$ cat src/rtl/if_fetch_stage.sv
`default_nettype none
// +--------------------------------------------------------------------------+
// | Module   : if_fetch_stage                                                |
// | Purpose  : Instruction-fetch stage ahead of decode. Owns the PC, drives  |
// |            a variable-latency instruction-memory request/ack port and    |
// |            produces the IF/ID pipeline register (valid, PC+4, instr).    |
// |            Honours stall from the hazard unit and flush/redirect from    |
// |            branch resolution.                                            |
// | Revision : 1.0 - initial release                                         |
// +--------------------------------------------------------------------------+
// | Ports                                                                    |
// |   clk_i         in   1   clock, rising edge                              |
// |   rst_i         in   1   asynchronous active-low reset                   |
// |   start_i       in   1   run enable, sampled only in IDLE                |
// |   stall_i       in   1   decode cannot accept; hold IF/ID                |
// |   flush_i       in   1   redirect; kill IF/ID and in-flight fetch        |
// |   target_i      in  32   redirect address, valid with flush_i            |
// |   imem_req_o    out  1   fetch request                                   |
// |   imem_addr_o   out 32   fetch address, stable until ack                 |
// |   imem_ack_i    in   1   data valid for the current request             |
// |   imem_data_i   in  32   fetched instruction                             |
// |   pc_o          out 32   current fetch PC                                |
// |   ifid_valid_o  out  1   IF/ID holds a real instruction                  |
// |   ifid_pc4_o    out 32   PC of the IF/ID instruction plus 4              |
// |   ifid_instr_o  out 32   IF/ID instruction                               |
// |   bubble_cnt_o  out 32   (IF_FETCH_PERF_EN only) saturating count of     |
// |                          running cycles with IF/ID invalid               |
// | Optional feature macro: IF_FETCH_PERF_EN                                 |
// +--------------------------------------------------------------------------+
module if_fetch_stage #(
  parameter logic [31:0] RESET_PC  = 32'h0000_0000,
  parameter logic [31:0] NOP_INSTR = 32'h0000_0000
) (
  input  logic        clk_i,
  input  logic        rst_i,
  input  logic        start_i,
  input  logic        stall_i,
  input  logic        flush_i,
  input  logic [31:0] target_i,
  output logic        imem_req_o,
  output logic [31:0] imem_addr_o,
  input  logic        imem_ack_i,
  input  logic [31:0] imem_data_i,
  output logic [31:0] pc_o,
  output logic        ifid_valid_o,
  output logic [31:0] ifid_pc4_o,
  output logic [31:0] ifid_instr_o
`ifdef IF_FETCH_PERF_EN
  ,
  output logic [31:0] bubble_cnt_o
`endif
);

  typedef enum logic [1:0] {
    ST_IDLE  = 2'd0,
    ST_FETCH = 2'd1,
    ST_HOLD  = 2'd2,
    ST_DRAIN = 2'd3
  } state_e;

  state_e      state_q, state_d;
  logic [31:0] pc_q, pc_d;
  logic        ifid_valid_q, ifid_valid_d;
  logic [31:0] ifid_pc4_q, ifid_pc4_d;
  logic [31:0] ifid_instr_q, ifid_instr_d;
  logic [31:0] hold_pc4_q, hold_pc4_d;
  logic [31:0] hold_instr_q, hold_instr_d;
  logic [31:0] redirect_q, redirect_d;

  logic [31:0] pc_plus4;
  logic [31:0] target_aligned;

  // Wraps naturally modulo 2^32.
  assign pc_plus4       = pc_q + 32'd4;
  assign target_aligned = {target_i[31:2], 2'b00};

  always_comb begin
    state_d      = state_q;
    pc_d         = pc_q;
    ifid_valid_d = ifid_valid_q;
    ifid_pc4_d   = ifid_pc4_q;
    ifid_instr_d = ifid_instr_q;
    hold_pc4_d   = hold_pc4_q;
    hold_instr_d = hold_instr_q;
    redirect_d   = redirect_q;

    case (state_q)
      ST_IDLE: begin
        if (start_i) begin
          state_d = ST_FETCH;
        end
      end

      ST_FETCH: begin
        if (flush_i) begin
          ifid_valid_d = 1'b0;
          ifid_pc4_d   = 32'd0;
          ifid_instr_d = NOP_INSTR;
          hold_pc4_d   = 32'd0;
          hold_instr_d = NOP_INSTR;
          if (imem_ack_i) begin
            pc_d = target_aligned;
          end else begin
            // The request in flight must finish at its original address
            // before the redirect can take effect.
            redirect_d = target_aligned;
            state_d    = ST_DRAIN;
          end
        end else if (imem_ack_i) begin
          if (!stall_i) begin
            ifid_valid_d = 1'b1;
            ifid_pc4_d   = pc_plus4;
            ifid_instr_d = imem_data_i;
            pc_d         = pc_plus4;
          end else begin
            // Park the returned word; PC advances only when it is delivered.
            hold_pc4_d   = pc_plus4;
            hold_instr_d = imem_data_i;
            state_d      = ST_HOLD;
          end
        end else if (!stall_i) begin
          ifid_valid_d = 1'b0;
          ifid_instr_d = NOP_INSTR;
        end
      end

      ST_HOLD: begin
        if (flush_i) begin
          ifid_valid_d = 1'b0;
          ifid_pc4_d   = 32'd0;
          ifid_instr_d = NOP_INSTR;
          hold_pc4_d   = 32'd0;
          hold_instr_d = NOP_INSTR;
          pc_d         = target_aligned;
          state_d      = ST_FETCH;
        end else if (!stall_i) begin
          ifid_valid_d = 1'b1;
          ifid_pc4_d   = hold_pc4_q;
          ifid_instr_d = hold_instr_q;
          pc_d         = pc_plus4;
          state_d      = ST_FETCH;
        end
      end

      ST_DRAIN: begin
        ifid_valid_d = 1'b0;
        ifid_pc4_d   = 32'd0;
        ifid_instr_d = NOP_INSTR;
        if (flush_i) begin
          // A newer redirect supersedes the pending one.
          hold_pc4_d   = 32'd0;
          hold_instr_d = NOP_INSTR;
          redirect_d   = target_aligned;
        end else if (imem_ack_i) begin
          pc_d    = redirect_q;
          state_d = ST_FETCH;
        end
      end

      default: begin
        state_d = ST_IDLE;
      end
    endcase
  end

  always_ff @(posedge clk_i or negedge rst_i) begin
    if (!rst_i) begin
      state_q      <= ST_IDLE;
      pc_q         <= RESET_PC;
      ifid_valid_q <= 1'b0;
      ifid_pc4_q   <= 32'd0;
      ifid_instr_q <= NOP_INSTR;
      hold_pc4_q   <= 32'd0;
      hold_instr_q <= NOP_INSTR;
      redirect_q   <= 32'd0;
    end else begin
      state_q      <= state_d;
      pc_q         <= pc_d;
      ifid_valid_q <= ifid_valid_d;
      ifid_pc4_q   <= ifid_pc4_d;
      ifid_instr_q <= ifid_instr_d;
      hold_pc4_q   <= hold_pc4_d;
      hold_instr_q <= hold_instr_d;
      redirect_q   <= redirect_d;
    end
  end

  // Request is a pure function of the registered state, so it drops the
  // instant reset asserts. In DRAIN pc_q still holds the killed address.
  assign imem_req_o   = (state_q == ST_FETCH) || (state_q == ST_DRAIN);
  assign imem_addr_o  = pc_q;
  assign pc_o         = pc_q;
  assign ifid_valid_o = ifid_valid_q;
  assign ifid_pc4_o   = ifid_pc4_q;
  assign ifid_instr_o = ifid_instr_q;

`ifdef IF_FETCH_PERF_EN
  logic [31:0] bubble_cnt_q, bubble_cnt_d;

  always_comb begin
    bubble_cnt_d = bubble_cnt_q;
    if ((state_q != ST_IDLE) && !ifid_valid_q && (bubble_cnt_q != 32'hFFFF_FFFF)) begin
      bubble_cnt_d = bubble_cnt_q + 32'd1;
    end
  end

  always_ff @(posedge clk_i or negedge rst_i) begin
    if (!rst_i) begin
      bubble_cnt_q <= 32'd0;
    end else begin
      bubble_cnt_q <= bubble_cnt_d;
    end
  end

  assign bubble_cnt_o = bubble_cnt_q;
`endif

endmodule
`default_nettype wire
$ cat config.mk
export PLATFORM = ihp-sg13g2
export DESIGN_NAME = if_fetch_stage
export DESIGN_NICKNAME = d
export VERILOG_FILES = /design/src/rtl/if_fetch_stage.sv
export SDC_FILE = /design/constraint.sdc
export NUM_CORES = 1
export LEC_CHECK = 0
export BUFFER_PORTS_ARGS = -buffer_cell sg13g2_buf_1
export CELL_PAD_IN_SITES_DETAIL_PLACEMENT = 2
export CELL_PAD_IN_SITES_GLOBAL_PLACEMENT = 2
export CORE_UTILIZATION = 30
export DETAILED_ROUTE_END_ITERATION = 10
export GPL_ROUTABILITY_DRIVEN = 0
export PLACE_DENSITY_LB_ADDON = 0.1
export SLEW_MARGIN = 20
export SYNTH_ARGS = -nofsm -noshare
export SYNTH_HDL_FRONTEND = slang
export SYNTH_SLANG_ARGS = --single-unit
$ cat constraint.sdc
create_clock -name clk_i -period 1.3 [get_ports clk_i]
set_input_delay 0.26 -clock clk_i [delete_from_list [all_inputs] [get_ports clk_i]]
set_output_delay 0.26 -clock clk_i [all_outputs]
set_load 0.02 [all_outputs]
==> report_table.html, run 1 <==
<table>
<tr><th>Metric</th><th>Value</th></tr>
<tr><th colspan="2">Status</th></tr>
<tr><td>Outcome</td><td>complete, but fails checks</td></tr>
<tr><td>Failing checks</td><td>max-fanout violations, negative setup slack</td></tr>
<tr><th colspan="2">Route</th></tr>
<tr><td>Number of antenna-violating nets in the routed design</td><td>0</td></tr>
<tr><td>Number of detailed-routing iterations run before antenna repair</td><td>4</td></tr>
<tr><td>Number of violations reported at the end of detailed-routing iteration 0</td><td>296</td></tr>
<tr><td>Wire length reported by the detailed router</td><td>48600 um</td></tr>
<tr><td>Post-DR vias/cell</td><td>5.90</td></tr>
<tr><td>Highest metal layer with signal wires</td><td>Metal4</td></tr>
<tr><td>Routed length on Metal2</td><td>25600 um</td></tr>
<tr><td>Post-route DRC</td><td>0</td></tr>
<tr><td>Wire length per cell after detailed routing</td><td>32.7 um</td></tr>
<tr><td>Metal3 WL post-DR</td><td>22700 um</td></tr>
<tr><td>Metal4 WL</td><td>314 um</td></tr>
<tr><td>Vias after detailed routing</td><td>8776</td></tr>
<tr><th colspan="2">Global routing</th></tr>
<tr><td>Initial antenna violation count</td><td>0</td></tr>
<tr><td>Global-route usage over all layers</td><td>8.41%</td></tr>
<tr><td>Remaining Overflow, GRT</td><td>0</td></tr>
<tr><td>First-pass GRT wire length</td><td>73900 um</td></tr>
<tr><td>Vias in the first global route</td><td>10025</td></tr>
<tr><td>Pin count of the biggest net entering global routing</td><td>17</td></tr>
<tr><th colspan="2">Worst hold path</th></tr>
<tr><td>Class of the tightest hold or removal check</td><td>primary input to flip-flop</td></tr>
<tr><th colspan="2">STA</th></tr>
<tr><td>Worst Slack Setup Final</td><td>-0.199 ns</td></tr>
<tr><td>Clock Skew</td><td>0.00583 ns</td></tr>
<tr><td>Achievable clock frequency</td><td>667 MHz</td></tr>
<tr><td>Number of endpoints with negative hold slack in the final report</td><td>0</td></tr>
<tr><td>Slew at the pin closest to its max-slew limit</td><td>0.258 ns</td></tr>
<tr><td>Unrepaired setup endpoints after global routing</td><td>yes</td></tr>
<tr><td>Final setup viols</td><td>59</td></tr>
<tr><td>Pins over their slew limit</td><td>0</td></tr>
<tr><td>Max-fanout violation count</td><td>1</td></tr>
<tr><td>Tightest slew margin relative to the limit</td><td>89.7%</td></tr>
<tr><td>Worst hold slack after final layout</td><td>0.0774 ns</td></tr>
<tr><td>Final cycle utilization of the critical path</td><td>115%</td></tr>
<tr><td>Minimum clock period after layout</td><td>1.50 ns</td></tr>
<tr><th colspan="2">Clock tree</th></tr>
<tr><td>Number of buffers on the longest clock path</td><td>3</td></tr>
<tr><td>Clock sinks</td><td>188</td></tr>
<tr><td>Clock tree from TritonCTS</td><td>done</td></tr>
<tr><td>CTS Hold Bufs</td><td>0</td></tr>
<tr><td>CTS root buffer</td><td>buf_8</td></tr>
<tr><td>Clock transition at the register clock pins on the worst setup and hold paths after CTS</td><td>0.03 ns</td></tr>
<tr><td>Worst-Skew Late Latency</td><td>0.38 ns</td></tr>
<tr><td>Number of H-tree branching levels</td><td>5</td></tr>
<tr><td>CTS Buf Count</td><td>49</td></tr>
<tr><th colspan="2">Floorplanning</th></tr>
<tr><td>Initial core utilization</td><td>30.4%</td></tr>
<tr><td>Site row count</td><td>63</td></tr>
<tr><td>Placeable core region</td><td>57300 um^2</td></tr>
<tr><td>Horizontal extent of the die</td><td>276 um</td></tr>
<tr><td>Taps Inserted</td><td>0</td></tr>
<tr><td>Number of placed I/O pins</td><td>200</td></tr>
<tr><td>Die Height</td><td>276 um</td></tr>
<tr><td>Die outline area</td><td>76100 um^2</td></tr>
<tr><th colspan="2">Pwr</th></tr>
<tr><td>Leakage power</td><td>2.25 uW</td></tr>
<tr><td>Worst supply voltage drop on vdd</td><td>0.0207 V</td></tr>
<tr><td>Power density cells</td><td>935 nW/um^2</td></tr>
<tr><th colspan="2">Synthesis</th></tr>
<tr><td>Number of storage elements in the synthesis netlist</td><td>188</td></tr>
<tr><td>Syn Std Cell Area</td><td>17400 um^2</td></tr>
<tr><td>Number of distinct library cells after synthesis</td><td>33</td></tr>
<tr><td>Gate count after technology mapping</td><td>1055</td></tr>
<tr><td>Number of warnings printed during yosys synthesis</td><td>1</td></tr>
<tr><td>Mean instance size in the synthesized netlist</td><td>16.5 um^2</td></tr>
<tr><td>Fraction of the yosys area taken by sequential cells</td><td>52.9%</td></tr>
<tr><th colspan="2">Final layout</th></tr>
<tr><td>Count of inserted antenna diode cells</td><td>0</td></tr>
<tr><td>Final cell utilization of the core</td><td>40.3%</td></tr>
<tr><td>Final non-filler cell total</td><td>1488</td></tr>
<tr><td>Count of fill cells added during filler insertion</td><td>3838</td></tr>
<tr><td>Area of combinational cells with multiple inputs</td><td>6850 um^2</td></tr>
<tr><td>Fraction of final layout cells sized beyond drive strength 1</td><td>17.3%</td></tr>
<tr><td>Nets</td><td>1554</td></tr>
<tr><td>Area added between synthesis and finish</td><td>32.6%</td></tr>
<tr><td>Combined flip-flop and latch cell area</td><td>9230 um^2</td></tr>
<tr><th colspan="2">Placement</th></tr>
<tr><td>Placed wire-length estimate after detailed placement</td><td>38800 um</td></tr>
<tr><td>Place WS</td><td>-0.272 ns</td></tr>
<tr><td>Dpl cells</td><td>1409</td></tr>
<tr><td>Port Buf Inserts</td><td>193</td></tr>
<tr><th colspan="2">Job</th></tr>
<tr><td>Number of maximum-capacitance constraint violations</td><td>0</td></tr>
<tr><th colspan="2">Critical path</th></tr>
<tr><td>Arrival time of data at the critical path endpoint</td><td>1.75 ns</td></tr>
<tr><td>Largest fanout of any net on the critical path</td><td>7</td></tr>
<tr><td>Sort of element at the end of the critical path</td><td>flip-flop</td></tr>
<tr><td>CP Data Required Time</td><td>1.55 ns</td></tr>
<tr><td>Critical path startpoint category</td><td>flip-flop</td></tr>
<tr><td>Classification of the worst setup path</td><td>flip-flop to flip-flop</td></tr>
<tr><td>Setup slack, reg-to-reg</td><td>-0.20 ns</td></tr>
</table>
==> final timing paths <==
check | from | end | cells after the start
worst max register to register | imem_addr_o[9] | imem_addr_o[20] | 9
min in group asynchronous | rst_i | redirect_q[11] | 2
worst max-delay path | imem_addr_o[9] | imem_addr_o[20] | 9
worst min register to register | ifid_instr_o[9] | ifid_instr_o[9] | 2
max in group asynchronous | rst_i | hold_instr_q[20] | 5
worst min-delay path | imem_data_i[22] | hold_instr_q[22] | 3
==> what timing repair did <==
item	4_1_cts	5_1_grt
setup endpoints to repair	85	116
resized for setup	36	46
pin swaps	42	47
gates cloned	0	0
setup buffers	18	14
==> power by group <==
part,switching [uW],internal [uW]
clock network,1900,3680
logic,3640,2300
registers,472,9590
==> metrics by stage <==
step	setup TNS (ns)	power, uW	area [um^2]
floorplan	-0.0105	13400	17400
global placement	-10.15	15900	20900
detailed placement	-11.23	16000	20900
CTS	-5.96	21700	22700
global route	-12.11	22700	23100
finish	-6.41	21600	23100
==> kinds of logic (layout without fill, tap and decap cells) <==
family          after synthesis  after routing  synth area share [%]
compound gates              290            290                  16.8
simple gates                288            288                  14.4
buf+inv                     217            647                  9.03
flops                       188            188                  52.9
mux                          44             44                  4.59
xor+xnor                     27             27                  2.25
other cells                   1              4                0.0417
==> synthesized netlist by cell type, drive strengths merged <==
library cell / instances / area (um^2)
dfrbpq: 188 / 9210
buf: 134 / 1120
o21ai: 127 / 1150
nand2: 113 / 820
a22oi: 85 / 922
inv: 83 / 452
a21oi: 46 / 417
nor2: 45 / 334
mux2: 44 / 798
nand3: 32 / 290
a21o: 19 / 241
nor3: 19 / 180
xnor2: 18 / 261
nand4: 17 / 185
nor4: 14 / 185
a221oi: 13 / 189
and2: 13 / 118
nand2b: 9 / 81.6
xor2: 9 / 131
and3: 5 / 63.5
nor2b: 5 / 45.4
or4: 5 / 72.6
and4: 4 / 58.1
or2: 4 / 36.3
or3: 2 / 25.4
nand3b: 1 / 12.7
tielo: 1 / 7.26
==> critical path, stage by stage, from the launching register on <==
cell	delay, ns
dfrbpq_1	0.18
nand4_1	0.21
buf_4	0.15
buf_1	0.08
or4_1	0.22
buf_8	0.10
nor2_2	0.13
buf_2	0.13
a221oi_1	0.08
o21ai_1	0.10
==> cells in the final DEF, fill, tap and decap left out, drive strengths merged, types with 5 or more instances in the layout <==
cell / synthesis / layout
nor2: 45 / 45
xnor2: 18 / 18
nand4: 17 / 17
a221oi: 13 / 13
a22oi: 85 / 85
nand2b: 9 / 9
nor4: 14 / 14
o21ai: 127 / 127
xor2: 9 / 9
nor3: 19 / 19
inv: 83 / 87
nor2b: 5 / 5
or4: 5 / 5
buf: 134 / 560
and3: 5 / 5
mux2: 44 / 44
and2: 13 / 13
a21o: 19 / 19
nand3: 32 / 32
a21oi: 46 / 46
nand2: 113 / 113
dfrbpq: 188 / 188
==> metal layers <==
layer   global-route usage (%)  vias to the layer above
Metal5                       0                        -
Metal4                 0.00566                        0
Metal3                    14.2                       52
Metal2                    19.9                     4085
Metal1                       -                     4639
==> state kept, by name, summed over array words and instances (netlist names) <==
| name | flops |
|---|---|
| ifid_valid_o | 1 |
| hold_instr_q | 32 |
| state_q | 2 |
| ifid_instr_o | 32 |
| ifid_pc4_o | 31 |
| hold_pc4_q | 30 |
| redirect_q | 30 |
| imem_addr_o | 30 |
==> final cells by class <==
type | count | share of cell area, %
Clock inverter | 4 | 0.0943
Sequential cell | 188 | 40.0
Multi-Input combinational cell | 649 | 29.7
Timing Repair Buffer | 509 | 21.6
Tie cell | 4 | 0.126
Clock buffer | 51 | 6.58
Inverter | 83 | 1.97
No activity file was read; power rests on OpenSTA's default activity.
==> inputs of run 2 (changes only) <==
RECOVER_POWER = 100   (was unset)
==> run 2 against run 1 <==
Net effect:
- the run still ends with max-fanout violations, negative setup slack unresolved
- total power decreased by 0.46%
- design area fell by 1.4%
- sequential share of layout area up 0.56 points
- die area is the same
- worst setup slack gained 0.014 ns
- flip-flop and latch count unchanged
- combinational power shrank 1%
- clock skew hardly changed
- sequential power about the same
- critical endpoint unchanged
- largest cell class unchanged
==> report_table.html, run 2 (synthesis gave the netlist of run 1 again) <==
<table>
<tr><th>Metric</th><th>Value</th></tr>
<tr><th colspan="2">Critical path</th></tr>
<tr><td>Worst-case reg-to-reg path depth</td><td>9</td></tr>
<tr><td>Arrival time of data at the critical path endpoint</td><td>1.73 ns</td></tr>
<tr><td>Chain of cells forming the critical path</td><td>nand4_1, buf_4, buf_1, or4_1, buf_8, nor2_2, buf_2, a221oi_1, o21ai_1</td></tr>
<tr><td>Worst Path Buf+Inv</td><td>4</td></tr>
<tr><td>Origin of the critical flop-to-flop path</td><td>imem_addr_o[9]</td></tr>
<tr><td>Largest fanout of any net on the critical path</td><td>7</td></tr>
<tr><td>CP Data Required Time</td><td>1.55 ns</td></tr>
<tr><td>End of the worst register-to-register path</td><td>imem_addr_o[20]</td></tr>
<tr><td>Slowest cell on crit path</td><td>or4_1</td></tr>
<tr><td>Critical path startpoint category</td><td>flip-flop</td></tr>
<tr><td>Slowest Stage Delay on Critical Path</td><td>0.22 ns</td></tr>
<tr><td>Classification of the worst setup path</td><td>flip-flop to flip-flop</td></tr>
<tr><td>Setup slack, reg-to-reg</td><td>-0.18 ns</td></tr>
<tr><td>Sort of element at the end of the critical path</td><td>flip-flop</td></tr>
<tr><td>Largest delay share family, worst path</td><td>simple AND/OR/NAND/NOR gates</td></tr>
<tr><th colspan="2">Pwr</th></tr>
<tr><td>P_sw</td><td>6000 uW</td></tr>
<tr><td>Fraction of power consumed by the clock network</td><td>26.0%</td></tr>
<tr><td>Internal power</td><td>15500 uW</td></tr>
<tr><td>Sequential cell fraction of total power</td><td>46.8%</td></tr>
<tr><td>Power density cells</td><td>945 nW/um^2</td></tr>
<tr><td>Switching portion of total power</td><td>27.9%</td></tr>
<tr><td>Worst supply voltage drop on vdd</td><td>0.0207 V</td></tr>
<tr><td>Proportion of power drawn by combinational gates</td><td>27.3%</td></tr>
<tr><td>Leakage power</td><td>2.25 uW</td></tr>
<tr><th colspan="2">Global routing</th></tr>
<tr><td>First-pass GRT wire length</td><td>73900 um</td></tr>
<tr><td>Remaining Overflow, GRT</td><td>0</td></tr>
<tr><td>Vias in the first global route</td><td>10025</td></tr>
<tr><td>Global-route usage over all layers</td><td>8.41%</td></tr>
<tr><td>Pin count of the biggest net entering global routing</td><td>17</td></tr>
<tr><td>Initial antenna violation count</td><td>0</td></tr>
<tr><th colspan="2">Floorplanning</th></tr>
<tr><td>Number of placed I/O pins</td><td>200</td></tr>
<tr><td>Taps Inserted</td><td>0</td></tr>
<tr><td>Horizontal extent of the die</td><td>276 um</td></tr>
<tr><td>Site row count</td><td>63</td></tr>
<tr><td>Placeable core region</td><td>57300 um^2</td></tr>
<tr><td>Initial core utilization</td><td>30.4%</td></tr>
<tr><td>Die outline area</td><td>76100 um^2</td></tr>
<tr><td>Die Height</td><td>276 um</td></tr>
<tr><th colspan="2">Clock tree</th></tr>
<tr><td>CTS Hold Bufs</td><td>0</td></tr>
<tr><td>Clock tree from TritonCTS</td><td>done</td></tr>
<tr><td>Number of H-tree branching levels</td><td>5</td></tr>
<tr><td>Clock transition at the register clock pins on the worst setup and hold paths after CTS</td><td>0.03 ns</td></tr>
<tr><td>CTS Buf Count</td><td>49</td></tr>
<tr><td>Clock sinks</td><td>188</td></tr>
<tr><td>CTS root buffer</td><td>buf_8</td></tr>
<tr><td>Number of buffers on the longest clock path</td><td>3</td></tr>
<tr><td>Worst-Skew Late Latency</td><td>0.38 ns</td></tr>
<tr><th colspan="2">Placement</th></tr>
<tr><td>Place WS</td><td>-0.272 ns</td></tr>
<tr><td>Port Buf Inserts</td><td>193</td></tr>
<tr><td>Placed wire-length estimate after detailed placement</td><td>38800 um</td></tr>
<tr><th colspan="2">Route</th></tr>
<tr><td>Wire length per cell after detailed routing</td><td>32.7 um</td></tr>
<tr><td>Vias after detailed routing</td><td>8797</td></tr>
<tr><td>Post-DR vias/cell</td><td>5.91</td></tr>
<tr><td>Post-route DRC</td><td>0</td></tr>
<tr><td>Number of violations reported at the end of detailed-routing iteration 0</td><td>307</td></tr>
<tr><td>Wire length reported by the detailed router</td><td>48700 um</td></tr>
<tr><td>Number of antenna-violating nets in the routed design</td><td>0</td></tr>
<tr><td>Number of detailed-routing iterations run before antenna repair</td><td>4</td></tr>
<tr><th colspan="2">STA</th></tr>
<tr><td>Unrepaired setup endpoints after global routing</td><td>yes</td></tr>
<tr><td>Number of endpoints with negative hold slack in the final report</td><td>0</td></tr>
<tr><td>Final cycle utilization of the critical path</td><td>114%</td></tr>
<tr><td>Achievable clock frequency</td><td>673 MHz</td></tr>
<tr><td>Clock Skew</td><td>0.00594 ns</td></tr>
<tr><td>Max-fanout violation count</td><td>1</td></tr>
<tr><td>Final setup viols</td><td>95</td></tr>
<tr><td>Minimum clock period after layout</td><td>1.48 ns</td></tr>
<tr><td>Worst Slack Setup Final</td><td>-0.185 ns</td></tr>
<tr><td>Pins over their slew limit</td><td>0</td></tr>
<tr><td>Slew at the pin closest to its max-slew limit</td><td>0.289 ns</td></tr>
<tr><td>Tightest slew margin relative to the limit</td><td>88.5%</td></tr>
<tr><th colspan="2">Worst hold path</th></tr>
<tr><td>Startpoint of the worst hold path</td><td>imem_data_i[22]</td></tr>
<tr><td>Cells on Worst Hold Path</td><td>3</td></tr>
<tr><td>Endpoint of the worst hold-timing path</td><td>hold_instr_q[22]</td></tr>
<tr><td>Class of the tightest hold or removal check</td><td>primary input to flip-flop</td></tr>
<tr><th colspan="2">Final layout</th></tr>
<tr><td>Count of fill cells added during filler insertion</td><td>3877</td></tr>
<tr><td>Area added between synthesis and finish</td><td>30.7%</td></tr>
<tr><td>Fraction of final layout cells sized beyond drive strength 1</td><td>15.1%</td></tr>
<tr><td>Nets</td><td>1554</td></tr>
<tr><td>Final cell utilization of the core</td><td>39.7%</td></tr>
<tr><td>Most frequent standard cell in the layout excluding fill and tap cells</td><td>buf_1</td></tr>
<tr><td>Most frequent cells in the layout</td><td>381 x buf_1, 182 x dfrbpq_1, 127 x o21ai_1, 111 x nand2_1</td></tr>
<tr><td>Count of inserted antenna diode cells</td><td>0</td></tr>
<tr><th colspan="2">Job</th></tr>
<tr><td>Number of maximum-capacitance constraint violations</td><td>0</td></tr>
<tr><th colspan="2">Status</th></tr>
<tr><td>Outcome</td><td>complete, but fails checks</td></tr>
<tr><td>Failing checks</td><td>max-fanout violations, negative setup slack</td></tr>
</table>
-- run 2: cell count changes in the layout (fill, tap and decap cells not counted), sizes merged --
cell | before | now
buf | 560 | 559
dlygate4sd1 | 0 | 1
-- run 2: final cells by class --
type / count / area, um^2 / area share [%]
Tie cell: 4 / 29.0 / 0.128
Clock inverter: 4 / 21.8 / 0.0957
Clock buffer: 51 / 1520 / 6.68
Inverter: 83 / 455 / 2.00
Timing Repair Buffer: 509 / 4650 / 20.4
Multi-Input combinational cell: 649 / 6850 / 30.1
Sequential cell: 188 / 9220 / 40.5
-- run 2: worst max-delay path by stage --
| stage | from | to | slack [ns] | depth (start not counted) |
|---|---|---|---|---|
| after floorplan | imem_addr_o[3] | imem_addr_o[28] | -0.01 | 8 |
| after global placement | imem_addr_o[9] | ifid_pc4_o[23] | -0.24 | 8 |
| after detailed placement | imem_addr_o[8] | ifid_pc4_o[23] | -0.27 | 8 |
| after CTS | imem_addr_o[9] | ifid_pc4_o[25] | -0.18 | 7 |
| after global routing | imem_addr_o[9] | ifid_pc4_o[25] | -0.29 | 8 |
| final | imem_addr_o[9] | imem_addr_o[20] | -0.18 | 9 |
-- run 2: tightest hold or removal path, stage by stage --
cell     delay [ns]
buf_1          0.06
a22oi_1        0.06
inv_1          0.03
-- run 2: power groups by stage --
stage          clock network, uW  logic, uW  registers (uW)
2_1_floorplan                  0       2800           10600
3_3_place_gp                   0       5750           10100
3_5_place_dp                   0       5830           10100
4_1_cts                     5670       5970           10100
5_1_grt                     5940       6510           10200
6_report                    5580       5860           10100
-- run 2: per-layer routing --
layer | share of wire (%) | wire (um) | vias up | global-route usage (%)
Metal1 | - | - | 4636 | -
Metal2 | 53 | 25600 | 4109 | 19.9
Metal3 | 47 | 22700 | 52 | 14.2
Metal4 | 0.69 | 334 | 0 | 0.00566
Metal5 | 0 | 0 | - | 0
-- run 2: what timing repair did --
| action | 4_1_cts | 5_1_grt |
|---|---|---|
| setup buffers | 18 | 14 |
| pin swaps | 42 | 47 |
| gates resized for setup | 36 | 46 |
| setup endpoints to repair | 85 | 116 |
-- run 2: through the flow --
stage | power [uW] | area [um^2] | hold slack [ns] | std cells | setup TNS [ns]
2_1_floorplan | 13400 | 17400 | 0.263 | 1058 | -0.0105
3_3_place_gp | 15900 | 20900 | 0.270 | 1408 | -10.15
3_5_place_dp | 16000 | 20900 | 0.274 | 1409 | -11.23
4_1_cts | 21700 | 22700 | 0.0348 | 1476 | -5.96
5_1_grt | 22600 | 22800 | 0.0367 | 1488 | -21.56
6_report | 21500 | 22800 | 0.0747 | 1488 | -6.24
==> inputs of run 3 (changes only) <==
clock period = 1.4 ns   (was 1.3 ns; I/O delays follow)
==> run 3 against run 2 <==
Net effect:
- the flow still finishes with violations (max-fanout violations, negative setup slack)
- non-clock buffer count is 46 lower
- die area stayed put
- worst hold slack better by 0.021 ns
- critical path type unchanged
- critical endpoint is now ifid_pc4_o[23]
- largest power group unchanged
==> report_table.html, run 3 (synthesis gave the netlist of run 1 again) <==
<table>
<tr><th>Metric</th><th>Value</th></tr>
<tr><th colspan="2">Worst hold path</th></tr>
<tr><td>Class of the tightest hold or removal check</td><td>primary input to flip-flop</td></tr>
<tr><td>Cells on Worst Hold Path</td><td>3</td></tr>
<tr><th colspan="2">Final layout</th></tr>
<tr><td>Most frequent cells in the layout</td><td>381 x buf_1, 188 x dfrbpq_1, 127 x o21ai_1, 110 x nand2_1, 87 x inv_1</td></tr>
<tr><td>Nets</td><td>1508</td></tr>
<tr><td>Area added between synthesis and finish</td><td>25.2%</td></tr>
<tr><td>Count of fill cells added during filler insertion</td><td>3911</td></tr>
<tr><td>Count of inserted antenna diode cells</td><td>0</td></tr>
<tr><td>Most frequent standard cell in the layout excluding fill and tap cells</td><td>buf_1</td></tr>
<tr><td>Combined flip-flop and latch cell area</td><td>9210 um^2</td></tr>
<tr><td>Post-layout instance area</td><td>21800 um^2</td></tr>
<tr><td>Fraction of final layout cells sized beyond drive strength 1</td><td>10.3%</td></tr>
<tr><td>Area of combinational cells with multiple inputs</td><td>6720 um^2</td></tr>
<tr><td>Final non-filler cell total</td><td>1440</td></tr>
<tr><th colspan="2">Critical path</th></tr>
<tr><td>Slowest cell on crit path</td><td>or4_1</td></tr>
<tr><td>Classification of the worst setup path</td><td>flip-flop to flip-flop</td></tr>
<tr><td>Arrival time of data at the critical path endpoint</td><td>1.68 ns</td></tr>
<tr><td>Sort of element at the end of the critical path</td><td>flip-flop</td></tr>
<tr><td>Largest fanout of any net on the critical path</td><td>5</td></tr>
<tr><td>Setup slack, reg-to-reg</td><td>-0.03 ns</td></tr>
<tr><td>Critical path startpoint category</td><td>flip-flop</td></tr>
<tr><td>CP Data Required Time</td><td>1.65 ns</td></tr>
<tr><td>Chain of cells forming the critical path</td><td>nand4_1, buf_4, or4_1, buf_2, nor4_2, buf_2, o21ai_1, a22oi_1</td></tr>
<tr><td>Slowest Stage Delay on Critical Path</td><td>0.29 ns</td></tr>
<tr><td>Worst-case reg-to-reg path depth</td><td>8</td></tr>
<tr><td>Cell with the most instances on the worst path</td><td>buf_2</td></tr>
<tr><th colspan="2">Route</th></tr>
<tr><td>Wire length reported by the detailed router</td><td>47500 um</td></tr>
<tr><td>Number of detailed-routing iterations run before antenna repair</td><td>4</td></tr>
<tr><td>Vias after detailed routing</td><td>8626</td></tr>
<tr><td>Post-route DRC</td><td>0</td></tr>
<tr><td>Number of antenna-violating nets in the routed design</td><td>0</td></tr>
<tr><td>Number of violations reported at the end of detailed-routing iteration 0</td><td>257</td></tr>
<tr><td>Wire length per cell after detailed routing</td><td>33.0 um</td></tr>
<tr><td>Post-DR vias/cell</td><td>5.99</td></tr>
<tr><th colspan="2">Floorplanning</th></tr>
<tr><td>Horizontal extent of the die</td><td>276 um</td></tr>
<tr><td>Site row count</td><td>63</td></tr>
<tr><td>Placeable core region</td><td>57300 um^2</td></tr>
<tr><td>Die outline area</td><td>76100 um^2</td></tr>
<tr><td>Number of placed I/O pins</td><td>200</td></tr>
<tr><td>Taps Inserted</td><td>0</td></tr>
<tr><td>Initial core utilization</td><td>30.4%</td></tr>
<tr><td>Die Height</td><td>276 um</td></tr>
<tr><th colspan="2">Pwr</th></tr>
<tr><td>Worst supply voltage drop on vdd</td><td>0.0199 V</td></tr>
<tr><td>Total power draw</td><td>19600 uW</td></tr>
<tr><td>Power density cells</td><td>897 nW/um^2</td></tr>
<tr><td>Leakage power</td><td>2.29 uW</td></tr>
<tr><th colspan="2">Placement</th></tr>
<tr><td>Place WS</td><td>-0.0712 ns</td></tr>
<tr><td>Placed wire-length estimate after detailed placement</td><td>38200 um</td></tr>
<tr><td>Port Buf Inserts</td><td>193</td></tr>
<tr><td>Dpl cells</td><td>1378</td></tr>
<tr><td>Post-place instance area</td><td>20300 um^2</td></tr>
<tr><th colspan="2">Global routing</th></tr>
<tr><td>Remaining Overflow, GRT</td><td>0</td></tr>
<tr><td>Vias in the first global route</td><td>9816</td></tr>
<tr><td>Pin count of the biggest net entering global routing</td><td>17</td></tr>
<tr><td>First-pass GRT wire length</td><td>72900 um</td></tr>
<tr><td>Global-route usage over all layers</td><td>8.30%</td></tr>
<tr><td>Initial antenna violation count</td><td>0</td></tr>
<tr><th colspan="2">STA</th></tr>
<tr><td>Unrepaired setup endpoints after global routing</td><td>yes</td></tr>
<tr><td>Tightest slew margin relative to the limit</td><td>87.9%</td></tr>
<tr><td>Slew at the pin closest to its max-slew limit</td><td>0.303 ns</td></tr>
<tr><td>Final setup viols</td><td>4</td></tr>
<tr><td>Number of endpoints with negative hold slack in the final report</td><td>0</td></tr>
<tr><td>Max-fanout violation count</td><td>1</td></tr>
<tr><td>Minimum clock period after layout</td><td>1.43 ns</td></tr>
<tr><td>Pins over their slew limit</td><td>0</td></tr>
<tr><td>Final-layout setup total negative slack</td><td>-0.0447 ns</td></tr>
<tr><td>Final cycle utilization of the critical path</td><td>102%</td></tr>
<tr><td>Achievable clock frequency</td><td>701 MHz</td></tr>
<tr><td>Worst Slack Setup Final</td><td>-0.0271 ns</td></tr>
<tr><td>Clock Skew</td><td>0.00710 ns</td></tr>
<tr><th colspan="2">Job</th></tr>
<tr><td>Number of maximum-capacitance constraint violations</td><td>0</td></tr>
<tr><th colspan="2">Status</th></tr>
<tr><td>Failing checks</td><td>max-fanout violations, negative setup slack</td></tr>
<tr><td>Outcome</td><td>complete, but fails checks</td></tr>
<tr><th colspan="2">Clock tree</th></tr>
<tr><td>CTS root buffer</td><td>buf_8</td></tr>
<tr><td>CTS Buf Count</td><td>49</td></tr>
<tr><td>Number of H-tree branching levels</td><td>5</td></tr>
<tr><td>Worst-Skew Late Latency</td><td>0.38 ns</td></tr>
<tr><td>Number of buffers on the longest clock path</td><td>3</td></tr>
<tr><td>Clock tree from TritonCTS</td><td>done</td></tr>
<tr><td>Clock transition at the register clock pins on the worst setup and hold paths after CTS</td><td>0.03 ns</td></tr>
<tr><td>Clock sinks</td><td>188</td></tr>
</table>
[run 3: path summary, 6_finish.rpt]
check	to	start
max	ifid_pc4_o[23]	imem_addr_o[5]
min	hold_instr_q[21]	imem_data_i[21]
max reg2reg	ifid_pc4_o[23]	imem_addr_o[5]
min reg2reg	ifid_instr_o[17]	ifid_instr_o[17]
max in group asynchronous	imem_addr_o[16]	rst_i
min in group asynchronous	redirect_q[4]	rst_i
[run 3: timing repair]
item,CTS,global route
setup endpoints to repair,17,45
hold endpoints to repair,0,2
hold buffers,0,2
setup buffers,2,6
pin swaps,5,19
gates resized for setup,3,20
[run 3: power breakdown]
| part | internal (uW) | switching, uW |
|---|---|---|
| sequential | 8890 | 442 |
| combinational | 1850 | 3230 |
| clock | 3400 | 1740 |
| total | 14100 | 5410 |
[run 3: routing by layer]
metal | wire (um) | global-route usage [%]
Metal4 | 297 | 0
Metal3 | 22200 | 13.9
Metal5 | 0 | 0
Metal2 | 25000 | 19.9
[run 3: critical path: cells and delay by family, from the launching register on]
kind / cells / cell delay, ns
buffers and inverters: 3 / 0.37
AOI/OAI and AO/OA: 2 / 0.19
DFF: 1 / 0.18
and+or+nand+nor: 3 / 0.57
[run 3: cell type report]
cell class,instances,share of cell area (%)
flip-flops and latches,188,42.2
clock inverters,4,0.0999
inverters,83,2.07
tie cells,4,0.133
repair buffers,463,17.7
clock buffers,49,6.90
multi-input cells,649,30.8
[run 3: per-stage QoR]
step	hold slack, ns	util, %
2_1_floorplan	0.263	-
6_report	0.0959	38.1
4_1_cts	0.0459	38.2
3_3_place_gp	0.270	35.5
5_1_grt	0.0559	38.1
3_5_place_dp	0.274	35.5
